===== src/rtl/uart_pkg.sv =====
// Shared constants, FSM encoding and ASCII helpers for the UART event formatter.
package uart_pkg;

  localparam logic [7:0] CHAR_SP = 8'h20;
  localparam logic [7:0] CHAR_CR = 8'h0D;
  localparam logic [7:0] CHAR_LF = 8'h0A;

  typedef enum logic [1:0] {
    StIdle,
    StLoad,
    StSend,
    StGuard
  } fmt_state_e;

  function automatic logic [7:0] hex_char(input logic [3:0] n);
    return (n < 4'd10) ? (8'h30 + {4'h0, n}) : (8'h37 + {4'h0, n});
  endfunction

  // Channel digit, space, timestamp digits, CR, LF.
  function automatic int unsigned LINE_LEN(input int unsigned ts_w);
    return ts_w / 4 + 4;
  endfunction

endpackage


===== src/rtl/event_fifo.sv =====
// Single-clock FIFO with registered read data, valid the cycle after a pop.
module event_fifo #(
  parameter int unsigned WIDTH = 36,
  parameter int unsigned DEPTH = 16
) (
  input  logic             sys_clk_i,
  input  logic             sys_rst_i,
  input  logic             push,
  input  logic             pop,
  input  logic [WIDTH-1:0] wdata,
  output logic [WIDTH-1:0] rdata,
  output logic             full,
  output logic             empty
);

  localparam int unsigned AW = $clog2(DEPTH);
  localparam logic [AW:0] FullCnt = DEPTH[AW:0];

  logic [WIDTH-1:0] mem_q [DEPTH];
  logic [AW-1:0]    wr_ptr_q, rd_ptr_q;
  logic [AW:0]      count_q;
  logic             do_push, do_pop;

  assign full    = (count_q == FullCnt);
  assign empty   = (count_q == '0);
  // A full FIFO refuses the push even when a pop frees a slot in the same cycle.
  assign do_push = push & ~full;
  assign do_pop  = pop & ~empty;

  always_ff @(posedge sys_clk_i) begin
    if (do_push) begin
      mem_q[wr_ptr_q] <= wdata;
    end
  end

  always_ff @(posedge sys_clk_i) begin
    if (sys_rst_i) begin
      wr_ptr_q <= '0;
      rd_ptr_q <= '0;
      count_q  <= '0;
      rdata    <= '0;
    end else begin
      if (do_push) begin
        wr_ptr_q <= wr_ptr_q + 1'b1;
      end
      if (do_pop) begin
        rdata    <= mem_q[rd_ptr_q];
        rd_ptr_q <= rd_ptr_q + 1'b1;
      end
      if (do_push && !do_pop) begin
        count_q <= count_q + 1'b1;
      end else if (!do_push && do_pop) begin
        count_q <= count_q - 1'b1;
      end
    end
  end

endmodule


===== src/rtl/uart_event_formatter.sv =====
// Buffers hit events and serialises each as "<ch> <ts>\r\n" through the UART write/busy handshake.
module uart_event_formatter
  import uart_pkg::*;
#(
  parameter int unsigned TS_W  = 32,
  parameter int unsigned CH_W  = 4,
  parameter int unsigned DEPTH = 16
) (
  input  logic            sys_clk_i,
  input  logic            sys_rst_i,
  input  logic            evt_valid_i,
  output logic            evt_ready_o,
  input  logic [CH_W-1:0] evt_ch_i,
  input  logic [TS_W-1:0] evt_ts_i,
  output logic            uart_wr_o,
  output logic [7:0]      uart_dat_o,
  input  logic            uart_busy_i,
  output logic [15:0]     drop_cnt_o
);

  localparam int unsigned Nibs    = TS_W / 4;
  localparam int unsigned LineLen = LINE_LEN(TS_W);
  localparam int unsigned IdxW    = $clog2(LineLen + 1);
  localparam int unsigned EntW    = CH_W + TS_W;

  fmt_state_e      state_q;
  logic [3:0]      ch_q;
  logic [TS_W-1:0] ts_q;
  logic [IdxW-1:0] idx_q;
  logic            wr_q;
  logic [7:0]      dat_q;
  logic [15:0]     drop_q;
  logic [7:0]      next_byte;

  logic            fifo_full, fifo_empty, fifo_push, fifo_pop;
  logic [EntW-1:0] fifo_rdata;

  assign evt_ready_o = ~fifo_full;
  assign fifo_push   = evt_valid_i & ~fifo_full;
  assign fifo_pop    = (state_q == StIdle) & ~fifo_empty;
  assign uart_wr_o   = wr_q;
  assign uart_dat_o  = dat_q;
  assign drop_cnt_o  = drop_q;

  event_fifo #(
    .WIDTH(EntW),
    .DEPTH(DEPTH)
  ) u_fifo (
    .sys_clk_i(sys_clk_i),
    .sys_rst_i(sys_rst_i),
    .push     (fifo_push),
    .pop      (fifo_pop),
    .wdata    ({evt_ch_i, evt_ts_i}),
    .rdata    (fifo_rdata),
    .full     (fifo_full),
    .empty    (fifo_empty)
  );

  function automatic logic [7:0] line_byte(input logic [IdxW-1:0] idx, input logic [3:0] ch,
                                           input logic [TS_W-1:0] ts);
    int unsigned i;
    int unsigned k;
    logic [7:0]  b;
    i = 32'(idx);
    if (i == 0) begin
      b = hex_char(ch);
    end else if (i == 1) begin
      b = CHAR_SP;
    end else if (i < Nibs + 2) begin
      k = Nibs + 1 - i;  // most significant nibble first
      b = hex_char(4'(ts >> (4 * k)));
    end else if (i == Nibs + 2) begin
      b = CHAR_CR;
    end else begin
      b = CHAR_LF;
    end
    return b;
  endfunction

  always_comb begin
    next_byte = line_byte(idx_q, ch_q, ts_q);
  end

  always_ff @(posedge sys_clk_i) begin
    if (sys_rst_i) begin
      state_q <= StIdle;
      ch_q    <= '0;
      ts_q    <= '0;
      idx_q   <= '0;
      wr_q    <= 1'b0;
      dat_q   <= '0;
      drop_q  <= '0;
    end else begin
      wr_q <= 1'b0;
      if (evt_valid_i && fifo_full && (drop_q != 16'hFFFF)) begin
        drop_q <= drop_q + 16'd1;
      end
      case (state_q)
        StIdle: begin
          if (!fifo_empty) state_q <= StLoad;
        end
        StLoad: begin
          ch_q    <= 4'(fifo_rdata[EntW-1 -: CH_W]);
          ts_q    <= fifo_rdata[TS_W-1:0];
          idx_q   <= '0;
          state_q <= StSend;
        end
        StSend: begin
          if (!uart_busy_i) begin
            wr_q    <= 1'b1;
            dat_q   <= next_byte;
            idx_q   <= idx_q + 1'b1;
            state_q <= StGuard;
          end
        end
        StGuard: begin
          // Transmitter raises busy one cycle after the strobe; never sample it too early.
          state_q <= (idx_q == IdxW'(LineLen)) ? StIdle : StSend;
        end
        default: state_q <= StIdle;
      endcase
    end
  end

endmodule

===== config.mk =====
export PLATFORM = asap7
export DESIGN_NAME = uart_event_formatter
export DESIGN_NICKNAME = d
export VERILOG_FILES = /design/src/rtl/uart_pkg.sv /design/src/rtl/event_fifo.sv /design/src/rtl/uart_event_formatter.sv
export SDC_FILE = /design/constraint.sdc
export NUM_CORES = 1
export LEC_CHECK = 0
export ABC_AREA = 1
export BUFFER_PORTS_ARGS = -buffer_cell BUFx2_ASAP7_75t_R
export CORE_MARGIN = 2
export CORE_UTILIZATION = 55
export CORNER = TC
export DETAILED_ROUTE_END_ITERATION = 16
export PLACE_DENSITY = 0.76
export SLEW_MARGIN = 20
export SYNTH_ARGS = -nofsm -noshare
export SYNTH_HDL_FRONTEND = slang
export SYNTH_SLANG_ARGS = --single-unit

===== constraint.sdc =====
# times in ps, capacitances in fF
create_clock -name sys_clk_i -period 355 [get_ports sys_clk_i]
set_input_delay 53.25 -clock sys_clk_i [delete_from_list [all_inputs] [get_ports sys_clk_i]]
set_output_delay 53.25 -clock sys_clk_i [all_outputs]
set_load 5 [all_outputs]

==> results.yml, run 1 <==
drt:
  drt_first_pass_iters: 4
  postRouteWirelength_mm: 9.58
  final_antenna_net_count: 0
  detailroute.wirelength.m3_mm: 4.52
  routed_wire_length_per_instance_um: 2.48
  drtIter0Drc: 657
  m2_length_mm: 3.89
  route.detailed.vias_per_inst: 7.94
  remaining_drc_errors: 0
  m4_length_mm: 1.02
  dr_total_vias: 30632
worst_setup_path:
  cp.depth: 8
  worst_setup_path_startpoint: "u_fifo.count_q[0]"
  timing.critical_path.from_type: "register"
  worst_path_most_repeated_cell: "BUFx3"
  crit_buf_inv: 2
  timing.critical_path.to_type: "register"
  r2r_setup_slack_ps: 7
  crit_family: "simple AND/OR/NAND/NOR gates"
  crit-reg2reg-launch: "u_fifo.count_q[0]"
  timing.critical_path.slowest_stage_cell: "DFFHQNx2"
  worst-setup-path-type: "register to register"
  critPathArrivalTime_ps: 427
  largest_stage_delay_on_the_critical_path_ps: 61
  setup.worst_path.end: "u_fifo.mem_q[6][27]"
  worstReg2RegEnd: "u_fifo.mem_q[6][27]"
  required_ps: 434
  cp_max_fo: 23
  worst_r2r_path_depth: 8
  worstPathCellList: "AND4x2, AOI21x1, AND3x1, BUFx3, NAND2x2, BUFx3, NAND2x1, OA21x2"
synthesis:
  synthArstFlopShare_pct: 0
  synth_top_cells_by_area: "DFFHQNx1, OA21x2, AO21x1, NAND2x1, AOI21x1"
  ys.flop_type: "DFFHQNx1"
  ys_seq_area_share_pct: 43.2
  synth_comb_area_leader: "compound AO/OA/AOI/OAI gates"
  post_synth_num_cell_types: 36
  postSynthNetCount: 3659
  syn-instance-count: 3618
  synth_compound_gate_area_share_pct: 32.0
  synthSimpleGateAreaFrac_pct: 16.4
  synth_adder_area_share_pct: 0.0438
  yosysWarnings: 1
  syn-mean-instance-area_sq_um: 0.129
  flip_flop_and_latch_count_after_synthesis: 691
  synth_top_area_share_pct: 43.2
  yosysMostFrequentCell: "DFFHQNx1"
  syn-cell-area_sq_um: 466
  most_used_standard_cells_in_the_synthesized_netlist: "DFFHQNx1, OA21x2, AO21x1, NAND2x1, INVx1"
  synth_top_cell_by_area: "DFFHQNx1"
  synth_xor_xnor_area_share_pct: 0.413
global_routing:
  grt_pass1_wl_mm: 14.8
  grt_pass1_vias: 26976
  grt_start_max_net_pins: 138
  grtUsageTotal_pct: 10.2
  globalRouteOverflowTotal: 0
clock_tree:
  cts_num_sinks: 691
  clockRootBuffer: "BUFx8"
  clockBufferDepth: 3
  cts.clk_slew.worst_paths_ps: 25
  cts_tree: "built"
  cts_inserted_buffers: 38
  number_of_cells_upsized_or_downsized_after_cts: 0
  cts.htree.levels: 2
  latest_clock_arrival_within_the_worst_skew_pair_ps: 99
outcome:
  result_of_the_run: "complete, no violations"
power_and_ir_drop:
  p_switching_mw: 2.40
  p_sw_share_pct: 31.5
  share_seq_of_total_power_pct: 43.7
  p_per_area_nw_per_um2: 15600
  worst_ir_drop_vdd_v: 0.00718
  combinationalPowerShare_pct: 33.3
  leakagePower_nw: 474
  clock_power_share_pct: 23.0
  totalPowerFinal_mw: 7.60
  intPower_mw: 5.20
sta:
  final.setup_skew_ps: 13.2
  relSlewSlack_pct: 43.8
  final.period_utilization_pct: 98.0
  period_needed_ps: 348
  setup_viol: 0
  postLayoutSetupSlackWorst_ps: 7.15
  finalMaxSlewViolations: 0
  final_count_of_hold_timing_violations: 0
  rsz0062_at_grt: "false"
  max_freq_ghz: 2.87
  timing_worst_slew_pin_value_ps: 180
finish:
  area_growth_syn_to_layout_pct: 4.66
  n_antenna_cell: 0
  proportion_of_layout_cells_with_a_drive_suffix_above_1_pct: 24.5
  layout_filler_cell_count: 4291
  fin_nets: 3604
  finish.cell_count_without_fillers: 3860
  multi_input_area_sq_um: 228
  regArea_sq_um: 202
floorplan:
  die-height_um: 33.1
  top_level_ports: 66
  core_sq_um: 839
  die_w_um: 33.1
  std_cell_rows: 107
  dieArea_sq_um: 1100
  initial_core_util_pct: 55.5
place:
  detailed_place_hpwl_mm: 5.87
  routabilityCongestion: 0.570
  buffer_ports.inserted: 64
  placement.setup.worst_slack_ps: 6.65
  place_inst: 3756
run:
  max_cap_violations: 0
worst_hold_path:
  timing.hold.worst.class: "primary input to register"
==> metal layers <==
layer	part of all wire, %	GRT usage, %	vias up
M1	-	-	11837
M2	41	26.1	17014
M4	11	1.70	134
M7	0	0	-
M3	47	20.3	1645
M5	1.6	1.47	2
M6	0	0	0
==> how the worst min path moves through the flow <==
| stage | startpoint | to | slack [ps] | cells after the start |
|---|---|---|---|---|
| floorplan | ts_q[11] | ts_q[11] | 50 | 1 |
| global placement | ts_q[14] | ts_q[14] | 52 | 1 |
| detailed placement | ts_q[14] | ts_q[14] | 52 | 1 |
| CTS | evt_ts_i[23] | u_fifo.mem_q[0][23] | 0.3 | 2 |
| global route | evt_ts_i[9] | u_fifo.mem_q[12][9] | 0.3 | 3 |
| finish | evt_ts_i[8] | u_fifo.mem_q[10][8] | 4 | 2 |
==> kinds of logic after synthesis <==
logic type      after synthesis
compound gates             1455
xor+xnor                     12
simple gates                854
buf+inv                     604
other cells                   1
fa+ha+maj                     1
flops                       691
==> power groups by stage <==
stage               registers, mW  logic [mW]  clock network [mW]
floorplan                    3.37        2.22                   0
global placement             3.41        2.50                   0
detailed placement           3.41        2.51                   0
CTS                          3.33        2.53                1.75
global route                 3.34        2.65                1.82
finish                       3.33        2.53                1.75
==> cell usage in the layout (no fill, tap or decap), drive strengths merged <==
master / count
OR3: 31
INV: 323
AOI22: 15
FA: 1
OAI21: 70
AO21: 549
XOR2: 11
NOR2: 249
OA21: 551
AOI211: 1
AND4: 2
BUF: 254
AO22: 2
OR4: 2
OA211: 4
AOI221: 31
TIELO: 1
AND3: 58
NAND2: 484
XNOR2: 1
DFFHQN: 691
NAND3: 8
AND2: 10
CKINVDC: 1
NOR3: 4
AOI21: 219
OR2: 6
AO221: 13
==> metrics by stage <==
step,TNS (ps),util (%),instance area (sq um),hold WS [ps]
floorplan,-4.62,-,466,50.1
global placement,0,55.8,468,51.5
detailed placement,0,55.8,468,51.9
CTS,0,58.1,487,0.334
global route,0,58.1,488,0.259
finish,0,58.1,488,3.55
==> worst register-to-register path, stage by stage (launching register included) <==
cell,delay (ps)
DFFHQNx2,61
AND4x2,24
AOI21x1,28
AND3x1,44
BUFx3,38
NAND2x2,28
BUFx3,43
NAND2x1,42
OA21x2,24
==> flip-flops by register name (all words and copies together), names as in the netlist <==
name,cells
ch_q,4
u_fifo.rdata,36
ts_q,32
drop_cnt_o,16
u_fifo.rd_ptr_q,4
state_q,2
u_fifo.mem_q,576
uart_dat_o,7
idx_q,4
u_fifo.count_q,5
u_fifo.wr_ptr_q,4
uart_wr_o,1
==> timing repair <==
item / CTS / global route
hold buffers: 32 / 2
hold endpoints to repair: 231 / 5
endpoints found under the setup margin: 0 / 55
setup buffers: 0 / 1
==> cell type report <==
cell class | instances | area share, %
Clock buffer | 57 | 3.17
Timing Repair Buffer | 197 | 4.03
Tap cell | 268 | 1.60
Multi-Input combinational cell | 2322 | 46.7
Sequential cell | 691 | 41.3
Tie cell | 1 | 0.00897
Inverter | 312 | 2.86
Clock inverter | 12 | 0.245
No activity file was read; power rests on OpenSTA's default activity.
==> run 2, diff against run 1 <==
- GPL_TIMING_DRIVEN: unset -> 0
==> run 2 against run 1 <==
  * Die area unchanged
  * Core utilization up 1.5 points
  * Flip-flop and latch count unchanged
  * First-iteration DRC count up 12%
==> results.yml, run 2 (synthesis results as in run 1) <==
finish:
  regArea_sq_um: 202
  mostFrequentLayoutCell: "DFFHQNx1"
  multi_input_area_sq_um: 228
  fin_nets: 3828
  finish.cell_count_without_fillers: 4081
  layout_filler_cell_count: 4483
  n_antenna_cell: 0
  commonest_cells_after_routing_fill_and_taps_aside: "DFFHQNx1, OA21x2, AO21x1"
  largest_register: "u_fifo.mem_q"
  largest_register_ffs: 576
  proportion_of_layout_cells_with_a_drive_suffix_above_1_pct: 28.7
  reg.largest.list: "u_fifo.mem_q (576), u_fifo.rdata (36), ts_q (32)"
  area_growth_syn_to_layout_pct: 7.43
sta:
  finalMaxSlewViolations: 0
  rsz0062_at_grt: "true"
  timing_worst_slew_pin_value_ps: 144
  final.period_utilization_pct: 99.5
  final.setup_skew_ps: 11.0
  relSlewSlack_pct: 54.9
  fin_setup_tns_ps: 0
  max_freq_ghz: 2.83
  final_count_of_hold_timing_violations: 0
  setup_viol: 0
  period_needed_ps: 353
drt:
  dr_total_vias: 33967
  drt_first_pass_iters: 4
  final_antenna_net_count: 0
  routed_wire_length_per_instance_um: 3.27
  postRouteWirelength_mm: 13.4
  route.detailed.vias_per_inst: 8.32
  drtIter0Drc: 737
  remaining_drc_errors: 0
floorplan:
  die-height_um: 33.1
  std_cell_rows: 107
  dieArea_sq_um: 1100
  initial_core_util_pct: 55.5
  top_level_ports: 66
  core_sq_um: 839
  die_w_um: 33.1
clock_tree:
  latest_clock_arrival_within_the_worst_skew_pair_ps: 97
  clockRootBuffer: "BUFx8"
  cts.clk_slew.worst_paths_ps: 24
  cts_tree: "built"
  cts_num_sinks: 691
  cts.htree.levels: 2
  cts_inserted_buffers: 38
  clockBufferDepth: 3
global_routing:
  grt_pass1_wl_mm: 18.6
  grt_start_max_net_pins: 27
  grtUsageTotal_pct: 14.0
  globalRouteOverflowTotal: 0
  grt_pass1_vias: 28382
place:
  detailed_place_hpwl_mm: 9.95
  place_inst: 3946
  buffer_ports.inserted: 60
  routabilityCongestion: 0.636
worst_setup_path:
  worst-setup-path-type: "register to register"
  timing.critical_path.from_type: "register"
  required_ps: 434
  worst_setup_path_startpoint: "u_fifo.rd_ptr_q[1]"
  critPathArrivalTime_ps: 432
  cp_max_fo: 10
  crit-reg2reg-launch: "u_fifo.rd_ptr_q[1]"
  timing.critical_path.to_type: "register"
  timing.critical_path.slowest_stage_cell: "DFFHQNx1"
  worstPathCellList: "BUFx3, NOR2x1, BUFx2, BUFx2, AOI221x1, AOI221x1, AOI21x1, AOI21x1"
  largest_stage_delay_on_the_critical_path_ps: 65
worst_hold_path:
  worst_hold_startpoint: "evt_ts_i[31]"
  timing.hold.worst.class: "primary input to register"
outcome:
  result_of_the_run: "complete, no violations"
run:
  max_cap_violations: 0
power_and_ir_drop:
  totalPowerFinal_mw: 7.82
  worst_ir_drop_vdd_v: 0.00583
  leakagePower_nw: 487
  p_per_area_nw_per_um2: 15600
-- run 2: layout make-up --
type,instances,area share [%]
clock buffers,55,2.85
flip-flops and latches,691,40.3
multi-input cells,2322,45.6
plain buffers,291,4.69
inverters,312,2.75
well taps,268,1.56
repair buffers,130,1.97
tie cells,1,0.00874
clock inverters,11,0.344
-- run 2: metrics by stage --
stage	setup slack (ps)	hold slack, ps	cell area, sq um	util (%)
global route	-4.10	1.31	501	59.6
global placement	-28.4	51.9	478	57.0
CTS	0.614	1.47	499	59.4
floorplan	-4.62	50.1	466	-
detailed placement	-31.9	52.0	478	57.0
finish	1.76	1.50	501	59.6
-- run 2: per-layer routing --
layer / track usage [%] / vias up / wire, um / share of wire (%)
M4: 6.56 / 244 / 2330 / 17
M3: 28.1 / 2710 / 6320 / 47
M6: 0 / 0 / 8 / 0.060
M1: - / 12282 / - / -
M7: 0 / - / 0 / 0
M5: 2.07 / 10 / 274 / 2.1
M2: 31.5 / 18721 / 4420 / 33
-- run 2: worst max-delay path, delay by kind of cell (launching register included) --
family | cells | cell delay [ps]
compound gates | 4 | 108
flops | 1 | 65
buf+inv | 3 | 126
simple gates | 1 | 23
-- run 2: what timing repair did --
action / in CTS / in global routing
setup buffers: 9 / 9
hold endpoints to repair: 115 / 1
gates resized for setup: 7 / 21
cloned: 0 / 1
hold buffers: 50 / 1
pin swaps: 5 / 7
setup endpoints to repair: 51 / 167
-- run 2: final timing paths --
path                               to  slack (ps)  depth (start not counted)
setup / recovery     u_fifo.rdata[33]           2                          8
hold / removal    u_fifo.mem_q[0][31]           2                          3
setup reg to reg     u_fifo.rdata[33]           2                          8
hold reg to reg              ts_q[14]          52                          1
-- run 2: where the power goes --
group          internal (mW)  switching (mW)
registers               3.06           0.251
logic                   1.26            1.55
clock network          0.855           0.837
